File: src/rtl/alu_arbiter.sv
// rtl/alu_arbiter.sv - round-robin arbiter sharing one ALU between two requesters
// Requests are latched, executed in a single EXEC cycle and returned on a tagged response channel.
module alu_arbiter #(
    parameter int WIDTH = 4
) (
    input  logic             clk,
    input  logic             rst_n,
    input  logic             req0_valid,
    output logic             req0_ready,
    input  logic [WIDTH-1:0] req0_a,
    input  logic [WIDTH-1:0] req0_b,
    input  logic [4:0]       req0_uc,
    input  logic             req1_valid,
    output logic             req1_ready,
    input  logic [WIDTH-1:0] req1_a,
    input  logic [WIDTH-1:0] req1_b,
    input  logic [4:0]       req1_uc,
    output logic             rsp_valid,
    input  logic             rsp_ready,
    output logic             rsp_id,
    output logic [WIDTH-1:0] rsp_result,
    output logic [3:0]       rsp_flags,
    output logic             rsp_err
);

    typedef enum logic [1:0] {
        IDLE = 2'd0,
        EXEC = 2'd1,
        RESP = 2'd2
    } state_t;

    localparam logic [4:0] UC_AND   = 5'b00000;
    localparam logic [4:0] UC_OR    = 5'b00001;
    localparam logic [4:0] UC_SUM   = 5'b00010;
    localparam logic [4:0] UC_RESTA = 5'b00011;
    localparam logic [4:0] UC_XOR   = 5'b00100;

    state_t           state, state_nx;
    logic             last_grant;
    logic             grant0, grant1;
    logic             hs0, hs1;
    logic [WIDTH-1:0] op_a, op_b;
    logic [4:0]       op_uc;
    logic             op_id;

    logic [WIDTH-1:0] alu_result;
    logic [WIDTH:0]   alu_ext;
    logic             alu_n, alu_z, alu_c, alu_v, alu_err;

    // Round-robin: on contention the port that did not win last time is granted.
    always_comb begin
        grant0 = req0_valid & (~req1_valid | last_grant);
        grant1 = req1_valid & (~req0_valid | ~last_grant);
    end

    assign req0_ready = rst_n & (state == IDLE) & grant0;
    assign req1_ready = rst_n & (state == IDLE) & grant1;
    assign hs0        = req0_valid & req0_ready;
    assign hs1        = req1_valid & req1_ready;
    assign rsp_valid  = (state == RESP);

    always_comb begin
        alu_result = '0;
        alu_ext    = '0;
        alu_c      = 1'b0;
        alu_v      = 1'b0;
        alu_err    = 1'b0;
        case (op_uc)
            UC_AND: alu_result = op_a & op_b;
            UC_OR:  alu_result = op_a | op_b;
            UC_XOR: alu_result = op_a ^ op_b;
            UC_SUM: begin
                alu_ext    = {1'b0, op_a} + {1'b0, op_b};
                alu_result = alu_ext[WIDTH-1:0];
                alu_c      = alu_ext[WIDTH];
                alu_v      = (op_a[WIDTH-1] == op_b[WIDTH-1]) &
                             (alu_result[WIDTH-1] != op_a[WIDTH-1]);
            end
            UC_RESTA: begin
                alu_ext    = {1'b0, op_a} - {1'b0, op_b};
                alu_result = alu_ext[WIDTH-1:0];
                alu_c      = ~alu_ext[WIDTH];
                alu_v      = (op_a[WIDTH-1] != op_b[WIDTH-1]) &
                             (alu_result[WIDTH-1] != op_a[WIDTH-1]);
            end
            default: alu_err = 1'b1;
        endcase
        // Unknown opcodes report all-zero flags, including z.
        alu_n = ~alu_err & alu_result[WIDTH-1];
        alu_z = ~alu_err & (alu_result == '0);
    end

    always_comb begin
        state_nx = state;
        case (state)
            IDLE:    if (hs0 | hs1) state_nx = EXEC;
            EXEC:    state_nx = RESP;
            RESP:    if (rsp_ready) state_nx = IDLE;
            default: state_nx = IDLE;
        endcase
    end

    always_ff @(posedge clk or negedge rst_n) begin
        if (!rst_n) begin
            state      <= IDLE;
            last_grant <= 1'b1;
            op_a       <= '0;
            op_b       <= '0;
            op_uc      <= '0;
            op_id      <= 1'b0;
            rsp_id     <= 1'b0;
            rsp_result <= '0;
            rsp_flags  <= '0;
            rsp_err    <= 1'b0;
        end else begin
            state <= state_nx;
            if (hs0 | hs1) begin
                op_a       <= hs1 ? req1_a  : req0_a;
                op_b       <= hs1 ? req1_b  : req0_b;
                op_uc      <= hs1 ? req1_uc : req0_uc;
                op_id      <= hs1;
                last_grant <= hs1;
            end
            if (state == EXEC) begin
                rsp_id     <= op_id;
                rsp_result <= alu_result;
                rsp_flags  <= {alu_n, alu_z, alu_c, alu_v};
                rsp_err    <= alu_err;
            end
        end
    end

endmodule

File: config.mk
export PLATFORM = ihp-sg13g2
export DESIGN_NAME = alu_arbiter
export DESIGN_NICKNAME = d
export VERILOG_FILES = /design/src/rtl/alu_arbiter.sv
export SDC_FILE = /design/constraint.sdc
export NUM_CORES = 1
export LEC_CHECK = 0
export ABC_AREA = 0
export BUFFER_PORTS_ARGS = -buffer_cell sg13g2_buf_2
export CORE_UTILIZATION = 55
export CTS_CLUSTER_DIAMETER = 80
export DETAILED_ROUTE_END_ITERATION = 6
export PLACE_DENSITY = 0.82
export SLEW_MARGIN = 40
export SYNTH_ARGS = -nofsm -noshare
export SYNTH_HDL_FRONTEND = slang
export SYNTH_SLANG_ARGS = --single-unit
export TNS_END_PERCENT = 100
File: constraint.sdc
create_clock -name clk -period 3.2 [get_ports clk]
set_input_delay 0.32 -clock clk [delete_from_list [all_inputs] [get_ports clk]]
set_output_delay 0.32 -clock clk [all_outputs]
set_load 0.02 [all_outputs]
File: ihp-sg13g2_excerpts/config.mk
# Excerpt of ihp-sg13g2/config.mk
# The design's config.mk overrides what is set with ?=.
export DONT_USE_CELLS += \
sg13g2_lgcp_1 \
sg13g2_sighold \
sg13g2_slgcp_1 \
sg13g2_dfrbp_2
export IO_PLACER_V ?= Metal2
export IO_PLACER_H ?= Metal3
export MIN_ROUTING_LAYER    ?= Metal2
export MAX_ROUTING_LAYER    ?= Metal5
File: ihp-sg13g2_excerpts/tech.lef
# Excerpt of ihp-sg13g2/lef/sg13g2_tech.lef
LAYER Metal1
  TYPE ROUTING ;
  DIRECTION HORIZONTAL ;
  PITCH 0.42 ;
  WIDTH 0.16 ;
END Metal1
LAYER Metal2
  TYPE ROUTING ;
  DIRECTION VERTICAL ;
  PITCH 0.48 ;
  WIDTH 0.20 ;
END Metal2
LAYER Metal3
  TYPE ROUTING ;
  DIRECTION HORIZONTAL ;
  PITCH 0.42 ;
  WIDTH 0.20 ;
END Metal3
LAYER Metal4
  TYPE ROUTING ;
  DIRECTION VERTICAL ;
  PITCH 0.48 ;
  WIDTH 0.20 ;
END Metal4
LAYER Metal5
  TYPE ROUTING ;
  DIRECTION HORIZONTAL ;
  PITCH 0.42 ;
  WIDTH 0.20 ;
END Metal5
# Excerpt of ihp-sg13g2/lef/sg13g2_stdcell.lef
SITE CoreSite
  CLASS CORE ;
  SIZE 0.48 BY 3.78 ;
END CoreSite
File: ihp-sg13g2_excerpts/setRC.tcl
# Excerpt of ihp-sg13g2/setRC.tcl
# Resistance in kohm and capacitance in pF, per um of wire. Final timing uses extracted values instead.
set_layer_rc -layer Metal2 -resistance 2.53519E-03 -capacitance 1.69121E-04
set_layer_rc -layer Metal3 -resistance 1.54329E-03 -capacitance 1.82832E-04
set_layer_rc -layer Metal4 -resistance 6.31424E-04 -capacitance 1.66454E-04
set_layer_rc -layer Metal5 -resistance 6.84051E-04 -capacitance 8.57431E-05
set_wire_rc -signal -resistance 2.07259E-03 -capacitance 1.73072E-04
set_wire_rc -clock -resistance 2.48603E-03 -capacitance 1.44812E-04
File: ihp-sg13g2_excerpts/cells.lib
/* Parts of the Liberty data used for synthesis and timing (excerpt, values as in the source).
   Cells: for some kinds of gate, the type with the most instances after synthesis (run 1). Some
   cells of the worst setup path after layout (run 1) are included. Some of that path's arcs have
   their delay table, in full. Everything else is left out. */
/* ihp-sg13g2/lib/sg13g2_stdcell_typ_1p20V_25C.lib */
library (sg13g2_stdcell_typ_1p20V_25C) {
  delay_model : table_lookup;
  capacitive_load_unit (1,pf);
  leakage_power_unit : "1pW";
  time_unit : "1ns";
  voltage_unit : "1V";
  nom_temperature : 25;
  nom_voltage : 1.2;
  operating_conditions (sg13g2_stdcell_typ_1p20V_25C) {
    process : 1;
    temperature : 25;
    voltage : 1.2;
  }
  lu_table_template (TIMING_DELAY_7x7ds1) {
    variable_1 : input_net_transition;
    variable_2 : total_output_net_capacitance;
  }
  cell (sg13g2_a21oi_1) {
    area : 9.072;
    cell_leakage_power : 114.477;
    pin (Y) {
      direction : "output";
      function : "!((A1*A2)+B1)";
    }
    pin (A1) {
      direction : "input";
      capacitance : 0.00301392;
    }
    pin (A2) {
      direction : "input";
      capacitance : 0.00304949;
    }
    pin (B1) {
      direction : "input";
      capacitance : 0.00287829;
    }
  }
  cell (sg13g2_dfrbpq_1) {
    area : 48.9888;
    cell_leakage_power : 510.516;
    pin (Q) {
      direction : "output";
      function : "IQ";
    }
    pin (CLK) {
      direction : "input";
      capacitance : 0.00276968;
    }
    pin (D) {
      direction : "input";
      capacitance : 0.00141962;
    }
    pin (RESET_B) {
      direction : "input";
      capacitance : 0.00508666;
    }
    ff (IQ,IQN) {
      clear : "RESET_B'";
      clocked_on : "CLK";
      next_state : "D";
    }
  }
  cell (sg13g2_inv_1) {
    area : 5.4432;
    cell_leakage_power : 63.0032;
    pin (Y) {
      direction : "output";
      function : "!(A)";
      timing () {
        related_pin : "A";
        timing_sense : negative_unate;
        timing_type : combinational;
        cell_fall (TIMING_DELAY_7x7ds1) {
          index_1 ("0.0186, 0.0966, 0.174, 0.3294, 0.6408, 1.263, 2.5074");
          index_2 ("0.001, 0.0234, 0.039, 0.0648, 0.108, 0.18, 0.3");
          values ( \
            "0.0198838, 0.0721482, 0.106608, 0.163526, 0.258838, 0.417664, 0.68239", \
            "0.0396842, 0.11785, 0.155482, 0.21366, 0.309006, 0.467732, 0.732414", \
            "0.0504068, 0.151895, 0.196172, 0.259858, 0.357974, 0.517016, 0.781368", \
            "0.0639681, 0.20284, 0.259958, 0.33725, 0.447722, 0.613551, 0.87889", \
            "0.0825663, 0.278092, 0.355484, 0.457674, 0.59548, 0.788178, 1.07181", \
            "0.10692, 0.382434, 0.493138, 0.633677, 0.820791, 1.06594, 1.40599", \
            "0.138582, 0.518518, 0.678865, 0.883179, 1.1421, 1.4823, 1.92415" \
          );
        }
      }
    }
    pin (A) {
      direction : "input";
      capacitance : 0.00286745;
    }
  }
  cell (sg13g2_mux2_1) {
    area : 18.144;
    cell_leakage_power : 246.339;
    pin (X) {
      direction : "output";
      function : "(!S*A0)+(S*A1)";
    }
    pin (A0) {
      direction : "input";
      capacitance : 0.00278055;
    }
    pin (A1) {
      direction : "input";
      capacitance : 0.00288461;
    }
    pin (S) {
      direction : "input";
      capacitance : 0.00505031;
    }
  }
  cell (sg13g2_nand2_1) {
    area : 7.2576;
    cell_leakage_power : 81.2456;
    pin (Y) {
      direction : "output";
      function : "!(A*B)";
    }
    pin (A) {
      direction : "input";
      capacitance : 0.00288593;
    }
    pin (B) {
      direction : "input";
      capacitance : 0.00297812;
    }
  }
  cell (sg13g2_nand3_1) {
    area : 9.072;
    pin (Y) {
      direction : "output";
      function : "!(A*B*C)";
      timing () {
        related_pin : "B";
        timing_sense : negative_unate;
        timing_type : combinational;
        cell_fall (TIMING_DELAY_7x7ds1) {
          index_1 ("0.0186, 0.0966, 0.174, 0.3294, 0.6408, 1.263, 2.5074");
          index_2 ("0.001, 0.0234, 0.039, 0.0648, 0.108, 0.18, 0.3");
          values ( \
            "0.0533148, 0.188643, 0.281644, 0.435409, 0.692412, 1.12095, 1.83511", \
            "0.0793009, 0.223065, 0.316535, 0.470481, 0.727995, 1.15692, 1.87092", \
            "0.0964369, 0.254611, 0.349713, 0.504202, 0.761771, 1.19054, 1.9057", \
            "0.119542, 0.308527, 0.411013, 0.569884, 0.82877, 1.25777, 1.97299", \
            "0.151558, 0.395689, 0.514605, 0.689952, 0.960926, 1.39386, 2.10871", \
            "0.19783, 0.52577, 0.675432, 0.886294, 1.19177, 1.65365, 2.38264", \
            "0.268195, 0.709684, 0.911292, 1.18024, 1.55747, 2.09096, 2.88425" \
          );
        }
      }
    }
    pin (A) {
      direction : "input";
      capacitance : 0.00287977;
    }
    pin (B) {
      direction : "input";
      capacitance : 0.00300949;
    }
    pin (C) {
      direction : "input";
      capacitance : 0.00297917;
    }
  }
  cell (sg13g2_nor3_1) {
    area : 9.072;
    pin (Y) {
      direction : "output";
      function : "!(A+B+C)";
      timing () {
        related_pin : "C";
        timing_sense : negative_unate;
        timing_type : combinational;
        cell_rise (TIMING_DELAY_7x7ds1) {
          index_1 ("0.0186, 0.0966, 0.174, 0.3294, 0.6408, 1.263, 2.5074");
          index_2 ("0.001, 0.0234, 0.039, 0.0648, 0.108, 0.18, 0.3");
          values ( \
            "0.05497, 0.255903, 0.392517, 0.618077, 0.995398, 1.62475, 2.67217", \
            "0.079928, 0.28532, 0.42247, 0.648649, 1.02742, 1.6559, 2.70405", \
            "0.0963977, 0.315647, 0.452484, 0.678887, 1.0568, 1.68655, 2.73439", \
            "0.11943, 0.375461, 0.516709, 0.74326, 1.12112, 1.75048, 2.79877", \
            "0.152682, 0.473243, 0.633798, 0.873176, 1.25466, 1.88333, 2.93113", \
            "0.200094, 0.611651, 0.809913, 1.09075, 1.50509, 2.14683, 3.19143", \
            "0.268871, 0.802406, 1.05985, 1.41127, 1.91209, 2.6306, 3.7215" \
          );
        }
      }
    }
    pin (A) {
      direction : "input";
      capacitance : 0.00301098;
    }
    pin (B) {
      direction : "input";
      capacitance : 0.00302226;
    }
    pin (C) {
      direction : "input";
      capacitance : 0.00289876;
    }
  }
}
Yosys cells after proc, flatten, opt, wreduce, memory -nomap -nowiden
Index checks and enable logic that the tools add are counted.
Widths: inputs -> output; s select.
{"block": "word_totals", "reg_bits": 27, "latch_bits": 0, "ramBits": 0, "rom_bits": 0, "input_bits": 31, "output_inout_bits": 13, "wordCells": 60, "n_memories": 0}
{"block": "classes", "n_addsub": 2, "mul": 0, "n_div": 0, "magnitude_cmp": 0, "n_eq_ne": 12, "shift": 0, "muxes": 10, "bitwise": 21, "reduce_logical": 5}
{"cell": "$pmux 4 s5", "count": 1}
{"cell": "$and 1x1->1", "count": 11}
{"cell": "$eq 5x2->1 const B", "count": 2}
{"cell": "$mux 4", "count": 2}
{"cell": "$pmux 2 s3", "count": 1}
{"cell": "$add 4x4->5", "count": 1}
{"cell": "$eq 5x1->1 const B", "count": 1}
{"cell": "$eq 5x3->1 const B", "count": 1}
{"cell": "$logic_not 5->1", "count": 1}
{"cell": "$mux 5", "count": 1}
{"cell": "$reduce_or 5->1", "count": 1}
{"cell": "$sub 4x4->5", "count": 1}
{"cell": "$and 4x4->4", "count": 1}
{"cell": "$logic_not 4->1", "count": 1}
{"cell": "$mux 2", "count": 2}
{"cell": "$ne 2x1->1 const B", "count": 2}
{"cell": "$not 1->1", "count": 4}
{"cell": "$or 4x4->4", "count": 1}
{"cell": "$pmux 1 s2", "count": 2}
{"cell": "$xor 4x4->4", "count": 1}
{"cell": "$ne 1x1->1", "count": 3}
{"cell": "$or 1x1->1", "count": 3}
{"cell": "$eq 2x1->1 const B", "count": 1}
{"cell": "$eq 2x2->1 const B", "count": 1}
{"cell": "other kinds (4)", "count": 4}

Depth between registers and ports, before layout
Gate-level depths: netlist (run 1).
{"block": "logic_depth", "word_depth": 8, "mapped_depth": 7, "depth_no_buf": 6}

Worst setup path before layout (run 1)
Ideal clock, no wire load.
{"block": "synth_path", "path_kind": "input to output", "from": "in rst_n", "to": "out req0_ready", "arrival_ns": 0.869, "t_required_ns": 2.880, "path_slack_ns": 2.011, "cell_stages": 6, "cell_sequence": "inv_1 -> nor3_1 -> nand3_1 -> buf_2 -> buf_4 -> inv_1"}
{"block": "synth_between", "elab_chain_len": 2}
{"element": "start: declaration", "line": "7", "text": "input logic rst_n,"}
{"element": "$and 1x1->1 (2 in series)", "line": "56", "text": "assign req0_ready = rst_n & (state == IDLE) & grant0;"}
{"element": "end: declaration", "line": "9", "text": "output logic req0_ready,"}
Every way passes these cells.

Worst setup path in the final report (run 1)
{"block": "layout_path", "from": "in rst_n", "to": "out req1_ready"}
{"block": "layout_between", "elab_chain_len": 2}
{"element": "$and 1x1->1 (2 in series)", "line": "57", "text": "assign req1_ready = rst_n & (state == IDLE) & grant1;"}
{"element": "end: declaration", "line": "14", "text": "output logic req1_ready,"}
Every way passes these cells.

Cells and area after synthesis (run 1), for the excerpt's cell types
{"cell": "mux2_1", "count": 30, "total_area_um2": 544.3}
{"cell": "dfrbpq_1", "count": 26, "total_area_um2": 1273.7}
{"cell": "nand2_1", "count": 18, "total_area_um2": 130.6}
{"cell": "a21oi_1", "count": 11, "total_area_um2": 99.8}
{"cell": "inv_1", "count": 10, "total_area_um2": 54.4}
{"cell": "nand3_1", "count": 5, "total_area_um2": 45.4}
{"cell": "nor3_1", "count": 5, "total_area_um2": 45.4}
{"cell": "types not in the excerpt (22)", "count": 71, "total_area_um2": 781.9}
{"cell": "all cells", "count": 176, "total_area_um2": 2975.5}

Worst setup path after layout (run 1), arc by arc
Extracted parasitics: loads include the wires, and delays are computed at the effective capacitance, not at the whole load.
{"block": "layout_launch", "path_kind": "input to output", "input_arrival_ns": 0.3200}
{"cell": "buf_2", "arc": "A -> X", "edge_in_out": "rise -> rise", "wire_delay_in_ns": 0.0000, "input_transition_ns": 0.0000, "load_cap_pF": 0.0385, "arc_delay_ns": 0.1041, "out_arrival_ns": 0.4242}
{"cell": "inv_1", "arc": "A -> Y", "edge_in_out": "rise -> fall", "wire_delay_in_ns": 0.0002, "input_transition_ns": 0.0867, "load_cap_pF": 0.0037, "arc_delay_ns": 0.0460, "out_arrival_ns": 0.4704}
{"cell": "nor3_1", "arc": "C -> Y", "edge_in_out": "fall -> rise", "wire_delay_in_ns": 0.0000, "input_transition_ns": 0.0300, "load_cap_pF": 0.0088, "arc_delay_ns": 0.1284, "out_arrival_ns": 0.5988}
{"cell": "nand3_1", "arc": "B -> Y", "edge_in_out": "rise -> fall", "wire_delay_in_ns": 0.0001, "input_transition_ns": 0.1442, "load_cap_pF": 0.0424, "arc_delay_ns": 0.3567, "out_arrival_ns": 0.9556}
{"cell": "inv_1", "arc": "A -> Y", "edge_in_out": "fall -> rise", "wire_delay_in_ns": 0.0003, "input_transition_ns": 0.3622, "load_cap_pF": 0.0116, "arc_delay_ns": 0.1376, "out_arrival_ns": 1.0934}
{"cell": "buf_2", "arc": "A -> X", "edge_in_out": "rise -> rise", "wire_delay_in_ns": 0.0001, "input_transition_ns": 0.1151, "load_cap_pF": 0.0222, "arc_delay_ns": 0.1324, "out_arrival_ns": 1.2258}
{"block": "layout_capture", "arrival_ns": 1.2261, "t_required_ns": 2.8800, "path_slack_ns": 1.6539}

==> results of run 1 <==
## logic make-up (layout without fill, tap and decap cells)
logic type      Yosys count  count (layout)
compound gates           26              26
xor+xnor                  8               8
buf+inv                  18              68
flops                    26              26
mux                      32              32
simple gates             66              66
## final cells by class
| type | instances | area (µm²) | area share [%] |
|---|---|---|---|
| sequential | 26 | 1274 | 37.16 |
| timing repair buffer | 51 | 448.2 | 13.08 |
| clock buffer | 5 | 72.58 | 2.118 |
| multi-input combinational | 132 | 1568 | 45.74 |
| inverter | 10 | 54.43 | 1.588 |
| clock inverter | 2 | 10.89 | 0.3176 |
## report_power, final
group / total [mW] / switching, mW / internal (mW)
combinational: 0.632 / 0.306 / 0.326
clock: 0.129 / 0.0690 / 0.0597
sequential: 0.736 / 0.104 / 0.632
## sequential cells by signal, indices dropped and copies added (netlist names)
name,cells
rsp_result,4
rsp_id,1
op_id,1
rsp_err,1
rsp_flags,3
state,2
op_b,4
op_a,4
op_uc,5
last_grant,1
## synth_stat cells (all sizes together)
library cell and count:
a22oi 3, nor2 8, nor3 5, or2 3, inv 10, xor2 4, nand3b 4, xnor2 4
nand3 5, and2 2, nor4 3, o21ai 9, buf 8, nor2b 6, a21oi 11, a221oi 1
nand4 4, or3 1, a21o 2, nand2 19, mux2 31, mux4 1, and3 3, dfrbpq 26
nand2b 3
## final timing paths
check / start / to / cells past startpoint
min reg2reg: rsp_flags[1] / rsp_flags[1] / 2
min in group asynchronous: rst_n / last_grant / 1
max: rst_n / req1_ready / 6
min: rsp_flags[1] / rsp_flags[1] / 2
max in group asynchronous: rst_n / op_b[0] / 3
max reg2reg: op_uc[0] / rsp_flags[2] / 7
## per-layer routing
| layer | up-vias | part of all wire (%) |
|---|---|---|
| Metal1 | 739 | - |
| Metal2 | 637 | 53 |
| Metal3 | 37 | 44 |
| Metal4 | 0 | 3.1 |
| Metal5 | - | 0 |
## through the flow
| stage | cells | util, % | total power [mW] | area [µm²] |
|---|---|---|---|---|
| 3_5_place_dp | 219 | 63.82 | 1.366 | 3344 |
| 4_1_cts | 226 | 65.41 | 1.500 | 3427 |
| 2_1_floorplan | 176 | - | 1.226 | 2976 |
| 5_1_grt | 226 | 65.41 | 1.597 | 3427 |
| 3_3_place_gp | 219 | 63.82 | 1.352 | 3344 |
| 6_report | 226 | 65.41 | 1.497 | 3427 |
## critical path: stages
cell     delay, ps
buf_2          100
inv_1           50
nor3_1         130
nand3_1        360
inv_1          140
buf_2          130
==> impl_metrics.env, run 1 <==
export IMPL_cts_htree_levels=2
export IMPL_hold_class="flop to flop"
export IMPL_wl_per_cell_um=23.04
export IMPL_synth_simple_gate_area_share_pct=20.00
export IMPL_dieWidth_um=108.6
export IMPL_drv_fanout=0
export IMPL_reg2reg_setup_slack_ps=1840
export IMPL_synth_comb_area_leader="multiplexers"
export IMPL_nets=257
export IMPL_fillCellCount=267
export IMPL_first_pass_iters=4
export IMPL_setup_tns_ps=0
export IMPL_fp_dieH_um=108.6
export IMPL_avgSynthCellArea_um2=16.91
export IMPL_core_area_um2=5240
export IMPL_die_area_um2=11780
export IMPL_grt_max_degree=9
export IMPL_portBuffers=43
export IMPL_gp_congestion=0.4982
export IMPL_outcome="finished, final reports clean"
export IMPL_overflow=0
export IMPL_gr_usage_metal3_pct=9.964
export IMPL_core_rowCount=19
export IMPL_path_clk_slew_ps=40
export IMPL_grt_pass1_vias=1454
export IMPL_end_kind="primary output"
export IMPL_n_antenna_cell=0
export IMPL_dr_wl_metal4_um=164
export IMPL_ant_nets=0
export IMPL_finalCriticalPeriod_ps=1546
export IMPL_slew_headroom_pct=85.55
export IMPL_hold_viol_final=0
export IMPL_synthXorXnorAreaFrac_pct=3.903
export IMPL_dpl_hpwl_mm=4.156
export IMPL_cts_tree="built"
export IMPL_drive_gt1_share_pct=22.12
export IMPL_worst_pin_slew_ps=362.2
export IMPL_wl_metal2_mm=2.741
export IMPL_synth_top_cell_area_share_pct=42.81
export IMPL_top_usage_layer="Metal2"
export IMPL_finClkSkew_ps=8.150
export IMPL_fmax_ghz=0.6468
export IMPL_start_kind="primary input"
export IMPL_cp_required_ps=2880
export IMPL_synth_cell_types=29
export IMPL_final_common_cell="buf_2"
export IMPL_arrival_ps=1230
export IMPL_whs_ps=285.2
export IMPL_dp_slack_ps=1605
export IMPL_cts_root_buf="buf_4"
export IMPL_setup_worst_path_class="primary input to primary output"
export IMPL_numCtsBuffers=5
export IMPL_leakage_nw=132.6
export IMPL_irDropWorstVdd_v=0.002382
export IMPL_gr_usage_metal4_pct=0.1220
export IMPL_io_pin_count=44
export IMPL_synth_area_leader_cell="dfrbpq_1"
export IMPL_area_growth_pct=15.18
export IMPL_grt_pass1_wl_mm=8.640
export IMPL_setup_viol=0
export IMPL_muxShareOfSynthArea_pct=20.24
export IMPL_grt_usage_pct=6.335
export IMPL_ys_seq_area_share_pct=42.81
export IMPL_vias=1413
export IMPL_viasPerCell=6.252
export IMPL_syn_inst=176
export IMPL_synth_compound_area_share_pct=8.533
export IMPL_cp_max_fo=8
export IMPL_power_density_nw_per_um2=436.8
export IMPL_drtIter0Drc=80
export IMPL_layout_setup_ws_ps=1654
export IMPL_layout_common_cells="43 x buf_2, 30 x mux2_1, 26 x dfrbpq_1"
export IMPL_report_final_slew_viol_count=0
export IMPL_cts_setup_buffers=0
export IMPL_drt_wl_total_mm=5.208
export IMPL_ys_seq_elements=26
export IMPL_antenna_found_initial=0
export IMPL_post_cts_resized=0
export IMPL_syn_nets=207
export IMPL_min_period_over_period_pct=48.31
export IMPL_initial_core_util_pct=56.79
export IMPL_wl_metal3_mm=2.302
export IMPL_metal2_usage_pct=16.10
export IMPL_clock_latency_ps=200
export IMPL_synthTopCellsByArea="dfrbpq_1 43%, mux2_1 18%, nand2_1 4.4%"
export IMPL_tapCellCount=0
export IMPL_yosys_warnings=1
export IMPL_rsz0062_at_grt="no"
export IMPL_synth_area_um2=2976
export IMPL_cts_buffer_depth=2
export IMPL_cts_sinks=26
export IMPL_drc_errors=0
export IMPL_max_cap_violations=0
export IMPL_ctsHoldBuffers=0
(Power assumes the default switching activity.)
==> inputs of run 2 (changes only) <==
--- a/config.mk
+++ b/config.mk
@@ -7,10 +7,10 @@
 export LEC_CHECK = 0
 export ABC_AREA = 0
 export BUFFER_PORTS_ARGS = -buffer_cell sg13g2_buf_2
-export CORE_UTILIZATION = 55
+export CORE_UTILIZATION = 49
 export CTS_CLUSTER_DIAMETER = 80
 export DETAILED_ROUTE_END_ITERATION = 6
-export PLACE_DENSITY = 0.82
+export PLACE_DENSITY = 0.77
 export SLEW_MARGIN = 40
 export SYNTH_ARGS = -nofsm -noshare
 export SYNTH_HDL_FRONTEND = slang
==> constraint.sdc (replaced) <==
create_clock -name clk -period 1.3 [get_ports clk]
set_input_delay 0.13 -clock clk [delete_from_list [all_inputs] [get_ports clk]]
set_output_delay 0.13 -clock clk [all_outputs]
set_load 0.02 [all_outputs]
==> impl_metrics.env, run 2 (synthesis gave the netlist of run 1 again) <==
export IMPL_fillCellCount=310
export IMPL_setup_tns_ps=0
export IMPL_hold_class="primary input to flop"
export IMPL_arrival_ps=1280
export IMPL_place_inst=226
export IMPL_cp_max_fo=8
export IMPL_fp_dieH_um=112.9
export IMPL_report_final_slew_viol_count=0
export IMPL_area_growth_pct=17.26
export IMPL_vias=1358
export IMPL_max_cap_violations=0
export IMPL_nets=264
export IMPL_cts_tree="built"
export IMPL_drv_fanout=0
export IMPL_finalCriticalPeriod_ps=1205
export IMPL_cts_buffer_depth=2
export IMPL_io_pin_count=44
export IMPL_n_antenna_cell=0
export IMPL_drc_errors=0
export IMPL_report_power_total_mw=3.691
export IMPL_layout_common_cells="45 x buf_2, 30 x mux2_1, 26 x dfrbpq_1"
export IMPL_wl_metal2_mm=2.971
export IMPL_dpl_hpwl_mm=4.272
export IMPL_crit_chain="a22oi_1, o21ai_1, nand2_2, nand4_1, nand4_1, mux2_1"
export IMPL_slowest_stage="dfrbpq_1"
export IMPL_grt_pass1_vias=1423
export IMPL_path_clk_slew_ps=50
export IMPL_cp_buffers_inverters=0
export IMPL_gp_congestion=0.5109
export IMPL_irDropWorstVdd_v=0.008900
export IMPL_cts_root_buf="buf_4"
export IMPL_final_common_cell="buf_2"
export IMPL_hold_viol_final=0
export IMPL_setup_worst_path_class="flop to flop"
export IMPL_worst_pin_slew_ps=233.1
export IMPL_wl_metal3_mm=2.174
export IMPL_viasPerCell=5.828
export IMPL_overflow=0
export IMPL_largest_reg_flops=5
export IMPL_clock_latency_ps=190
export IMPL_slew_headroom_pct=90.70
export IMPL_regMostFlops="op_uc"
export IMPL_drtIter0Drc=69
export IMPL_antenna_found_initial=0
export IMPL_initial_core_util_pct=50.93
export IMPL_dp_slack_ps=128.2
export IMPL_portBuffers=43
export IMPL_ant_nets=0
export IMPL_first_pass_iters=4
export IMPL_power_density_nw_per_um2=1058
export IMPL_gr_usage_metal3_pct=9.122
export IMPL_dr_wl_metal4_um=62
export IMPL_grt_pass1_wl_mm=8.438
export IMPL_end_kind="flop"
export IMPL_finClkSkew_ps=4.119
export IMPL_grt_max_degree=9
export IMPL_top_usage_layer="Metal2"
export IMPL_die_area_um2=12750
export IMPL_cts_htree_levels=2
export IMPL_core_rowCount=20
export IMPL_setup_viol=0
export IMPL_cp_required_ps=1380
export IMPL_grt_usage_pct=5.881
export IMPL_dieWidth_um=112.9
export IMPL_path_delay_family="simple AND/OR/NAND/NOR gates"
export IMPL_min_period_over_period_pct=92.70
export IMPL_layout_setup_ws_ps=94.93
export IMPL_cts_sinks=26
export IMPL_drive_gt1_share_pct=22.75
export IMPL_start_kind="flop"
export IMPL_wl_per_cell_um=22.35
export IMPL_max_stage_delay_ps=260
export IMPL_drt_wl_total_mm=5.208
export IMPL_fin_cells=233
export IMPL_outcome="finished, final reports clean"
export IMPL_gr_usage_metal4_pct=0
export IMPL_metal2_usage_pct=15.12
export IMPL_core_area_um2=5842
export IMPL_numCtsBuffers=5
export IMPL_path_common_cell="nand4_1"
export IMPL_fmax_ghz=0.8298
export IMPL_rsz0062_at_grt="no"
export IMPL_leakage_nw=167.2
export IMPL_tapCellCount=0
==> run 2: changes by cell type in the layout (fill, tap and decap cells not counted) <==
| cell | before | now |
|---|---|---|
| buf_1 | 8 | 13 |
| buf_2 | 43 | 45 |
| nor3_1 | 5 | 4 |
| nor3_2 | 0 | 1 |
==> run 2: report_power, final <==
| group | switching [mW] | total, mW | internal, mW |
|---|---|---|---|
| combinational | 0.761 | 1.58 | 0.823 |
| clock | 0.164 | 0.310 | 0.147 |
| sequential | 0.239 | 1.80 | 1.56 |
| total | 1.16 | 3.69 | 2.53 |
==> run 2: metal layers <==
| layer | share of wire [%] | up-vias |
|---|---|---|
| Metal1 | - | 753 |
| Metal2 | 57 | 592 |
| Metal4 | 1.2 | 0 |
| Metal5 | 0 | - |
| Metal3 | 42 | 13 |
==> run 2: area by class of cell <==
type / count / area (µm²) / share of cell area (%)
Multi-Input combinational cell: 132 / 1575 / 45.14
Inverter: 10 / 54.43 / 1.560
Sequential cell: 26 / 1274 / 36.51
Clock buffer: 5 / 72.58 / 2.080
Timing Repair Buffer: 58 / 502.6 / 14.40
Clock inverter: 2 / 10.89 / 0.3120
==> run 2: worst paths after layout <==
check | slack (ps) | end | cells past startpoint | from
worst max-delay path | 90 | rsp_result[3] | 6 | op_b[0]
worst min-delay path | 130 | op_a[0] | 2 | req1_a[0]
worst max register to register | 90 | rsp_result[3] | 6 | op_b[0]
worst min register to register | 290 | rsp_flags[1] | 2 | rsp_flags[1]
max in group asynchronous | 480 | op_id | 4 | rst_n
min in group asynchronous | 290 | op_a[3] | 2 | rst_n
==> run 2: what timing repair did <==
item                                    4_1_cts  5_1_grt
setup buffers                                 0        0
endpoints found under the setup margin        0        1
hold buffers                                  0        0
resized for setup                             0        2
==> run 2: per-stage QoR <==
step	hold WS [ps]	util, %	area [µm²]
2_1_floorplan	227.0	-	2976
3_3_place_gp	273.7	58.14	3397
3_5_place_dp	278.8	58.14	3397
4_1_cts	118.6	59.57	3480
5_1_grt	111.4	59.72	3489
6_report	125.6	59.72	3489
==> inputs of run 3 (changes only) <==
--- a/config.mk
+++ b/config.mk
@@ -11,6 +11,8 @@
 export CTS_CLUSTER_DIAMETER = 80
 export DETAILED_ROUTE_END_ITERATION = 6
 export PLACE_DENSITY = 0.77
+export RECOVER_POWER = 25
+export REMOVE_ABC_BUFFERS = 1
 export SLEW_MARGIN = 40
 export SYNTH_ARGS = -nofsm -noshare
 export SYNTH_HDL_FRONTEND = slang
==> impl_metrics.env, run 3 (synthesis gave the netlist of run 1 again) <==
export IMPL_fin_cells=235
export IMPL_setup_viol=0
export IMPL_drive_gt1_share_pct=22.55
export IMPL_numCtsBuffers=5
export IMPL_cp_max_fo=7
export IMPL_area_growth_pct=17.56
export IMPL_power_density_nw_per_um2=1066
export IMPL_grt_pass1_wl_mm=8.776
export IMPL_fillCellCount=342
export IMPL_antenna_found_initial=0
export IMPL_drc_errors=0
export IMPL_cts_sinks=26
export IMPL_worst_pin_slew_ps=223.7
export IMPL_cts_tree="built"
export IMPL_core_area_um2=5842
export IMPL_die_area_um2=12750
export IMPL_hold_class="primary input to flop"
export IMPL_vias=1376
export IMPL_end_kind="primary output"
export IMPL_viasPerCell=5.855
export IMPL_slowest_stage="dfrbpq_1"
export IMPL_fin_area_um2=3498
export IMPL_ant_nets=0
export IMPL_post_route_util_pct=59.88
export IMPL_min_period_over_period_pct=93.00
export IMPL_initial_core_util_pct=50.93
export IMPL_n_antenna_cell=0
export IMPL_fp_dieH_um=112.9
export IMPL_grt_pass1_vias=1470
export IMPL_max_stage_delay_ps=200
export IMPL_outcome="finished, final reports clean"
export IMPL_fmax_ghz=0.8272
export IMPL_report_final_slew_viol_count=0
export IMPL_wl_per_cell_um=22.91
export IMPL_cp_required_ps=1170
export IMPL_cts_buffer_depth=2
export IMPL_cts_htree_levels=2
export IMPL_path_clk_slew_ps=50
export IMPL_tapCellCount=0
export IMPL_place_area_um2=3398
export IMPL_nets=266
export IMPL_leakage_nw=161.9
export IMPL_slew_headroom_pct=91.08
export IMPL_setup_worst_path_class="flop to primary output"
export IMPL_overflow=0
export IMPL_clock_latency_ps=200
export IMPL_max_cap_violations=0
export IMPL_dpl_hpwl_mm=4.385
export IMPL_drt_wl_total_mm=5.384
export IMPL_largest_reg_flops=5
export IMPL_core_rowCount=20
export IMPL_start_kind="flop"
export IMPL_first_pass_iters=4
export IMPL_portBuffers=43
export IMPL_arrival_ps=1080
export IMPL_grt_usage_pct=6.177
export IMPL_place_inst=226
export IMPL_irDropWorstVdd_v=0.006342
export IMPL_io_pin_count=44
export IMPL_layout_common_cells="45 x buf_2, 30 x mux2_1, 25 x dfrbpq_1"
export IMPL_drv_fanout=0
export IMPL_crit_chain="nor3_1, nand3_1, buf_2, inv_1, buf_2"
export IMPL_path_common_cell="buf_2"
export IMPL_drtIter0Drc=65
export IMPL_final_common_cell="buf_2"
export IMPL_ctsHoldBuffers=0
export IMPL_cts_root_buf="buf_4"
export IMPL_hold_viol_final=0
export IMPL_finalCriticalPeriod_ps=1209
export IMPL_regMostFlops="op_uc"
export IMPL_finClkSkew_ps=2.829
export IMPL_grt_max_degree=9
export IMPL_gp_congestion=0.5104
export IMPL_dieWidth_um=112.9
-- run 3: final timing paths --
| path | from | endpoint | slack (ps) | cells after the start |
|---|---|---|---|---|
| hold / removal | req1_a[2] | op_a[2] | 120 | 2 |
| min in group asynchronous | rst_n | op_uc[3] | 290 | 2 |
| setup / recovery | state[0] | req0_ready | 90 | 5 |
| hold reg to reg | rsp_flags[2] | rsp_flags[2] | 290 | 2 |
| max in group asynchronous | rst_n | rsp_err | 470 | 4 |
| setup reg to reg | op_b[1] | rsp_result[3] | 110 | 6 |
-- run 3: worst max-delay path, delay by kind of cell (launching register included) --
kind	cells	cell delay, ps
flops	1	200
buf+inv	3	310
simple gates	2	370
-- run 3: cell type report --
| class | count | area, µm² | area share, % |
|---|---|---|---|
| Multi-Input combinational cell | 132 | 1568 | 44.81 |
| Sequential cell | 26 | 1276 | 36.46 |
| Timing Repair Buffer | 60 | 517.1 | 14.78 |
| Clock buffer | 5 | 72.58 | 2.075 |
| Inverter | 10 | 54.43 | 1.556 |
| Clock inverter | 2 | 10.89 | 0.3112 |
-- run 3: per-layer routing --
layer | wire (µm) | vias up | track usage [%]
Metal1 | - | 755 | -
Metal2 | 2744 | 607 | 14.89
Metal3 | 2547 | 14 | 10.33
Metal4 | 92 | 0 | 0
Metal5 | 0 | - | 0
-- run 3: what timing repair did --
| item | CTS | global route |
|---|---|---|
| setup endpoints to repair | 0 | 5 |
| endpoints found under the hold margin | 0 | 0 |
| setup buffers | 0 | 2 |
| resized for setup | 0 | 2 |
-- run 3: where the power goes --
group          internal [mW]  total (mW)  switching [mW]
Sequential              1.56        1.78           0.223
Combinational          0.834        1.63           0.791
Clock                  0.147       0.322           0.175
-- run 3: through the flow --
| stage | total power [mW] | TNS, ps | worst slack, ps | hold WS, ps |
|---|---|---|---|---|
| after floorplan | 2.972 | -462.3 | -66.93 | 227.0 |
| after global placement | 3.356 | 0 | 148.0 | 275.7 |
| after detailed placement | 3.390 | 0 | 101.1 | 277.7 |
| after CTS | 3.721 | 0 | 45.55 | 112.1 |
| after global routing | 3.989 | -11.60 | -10.12 | 100.1 |
| final | 3.730 | 0 | 91.04 | 120.6 |
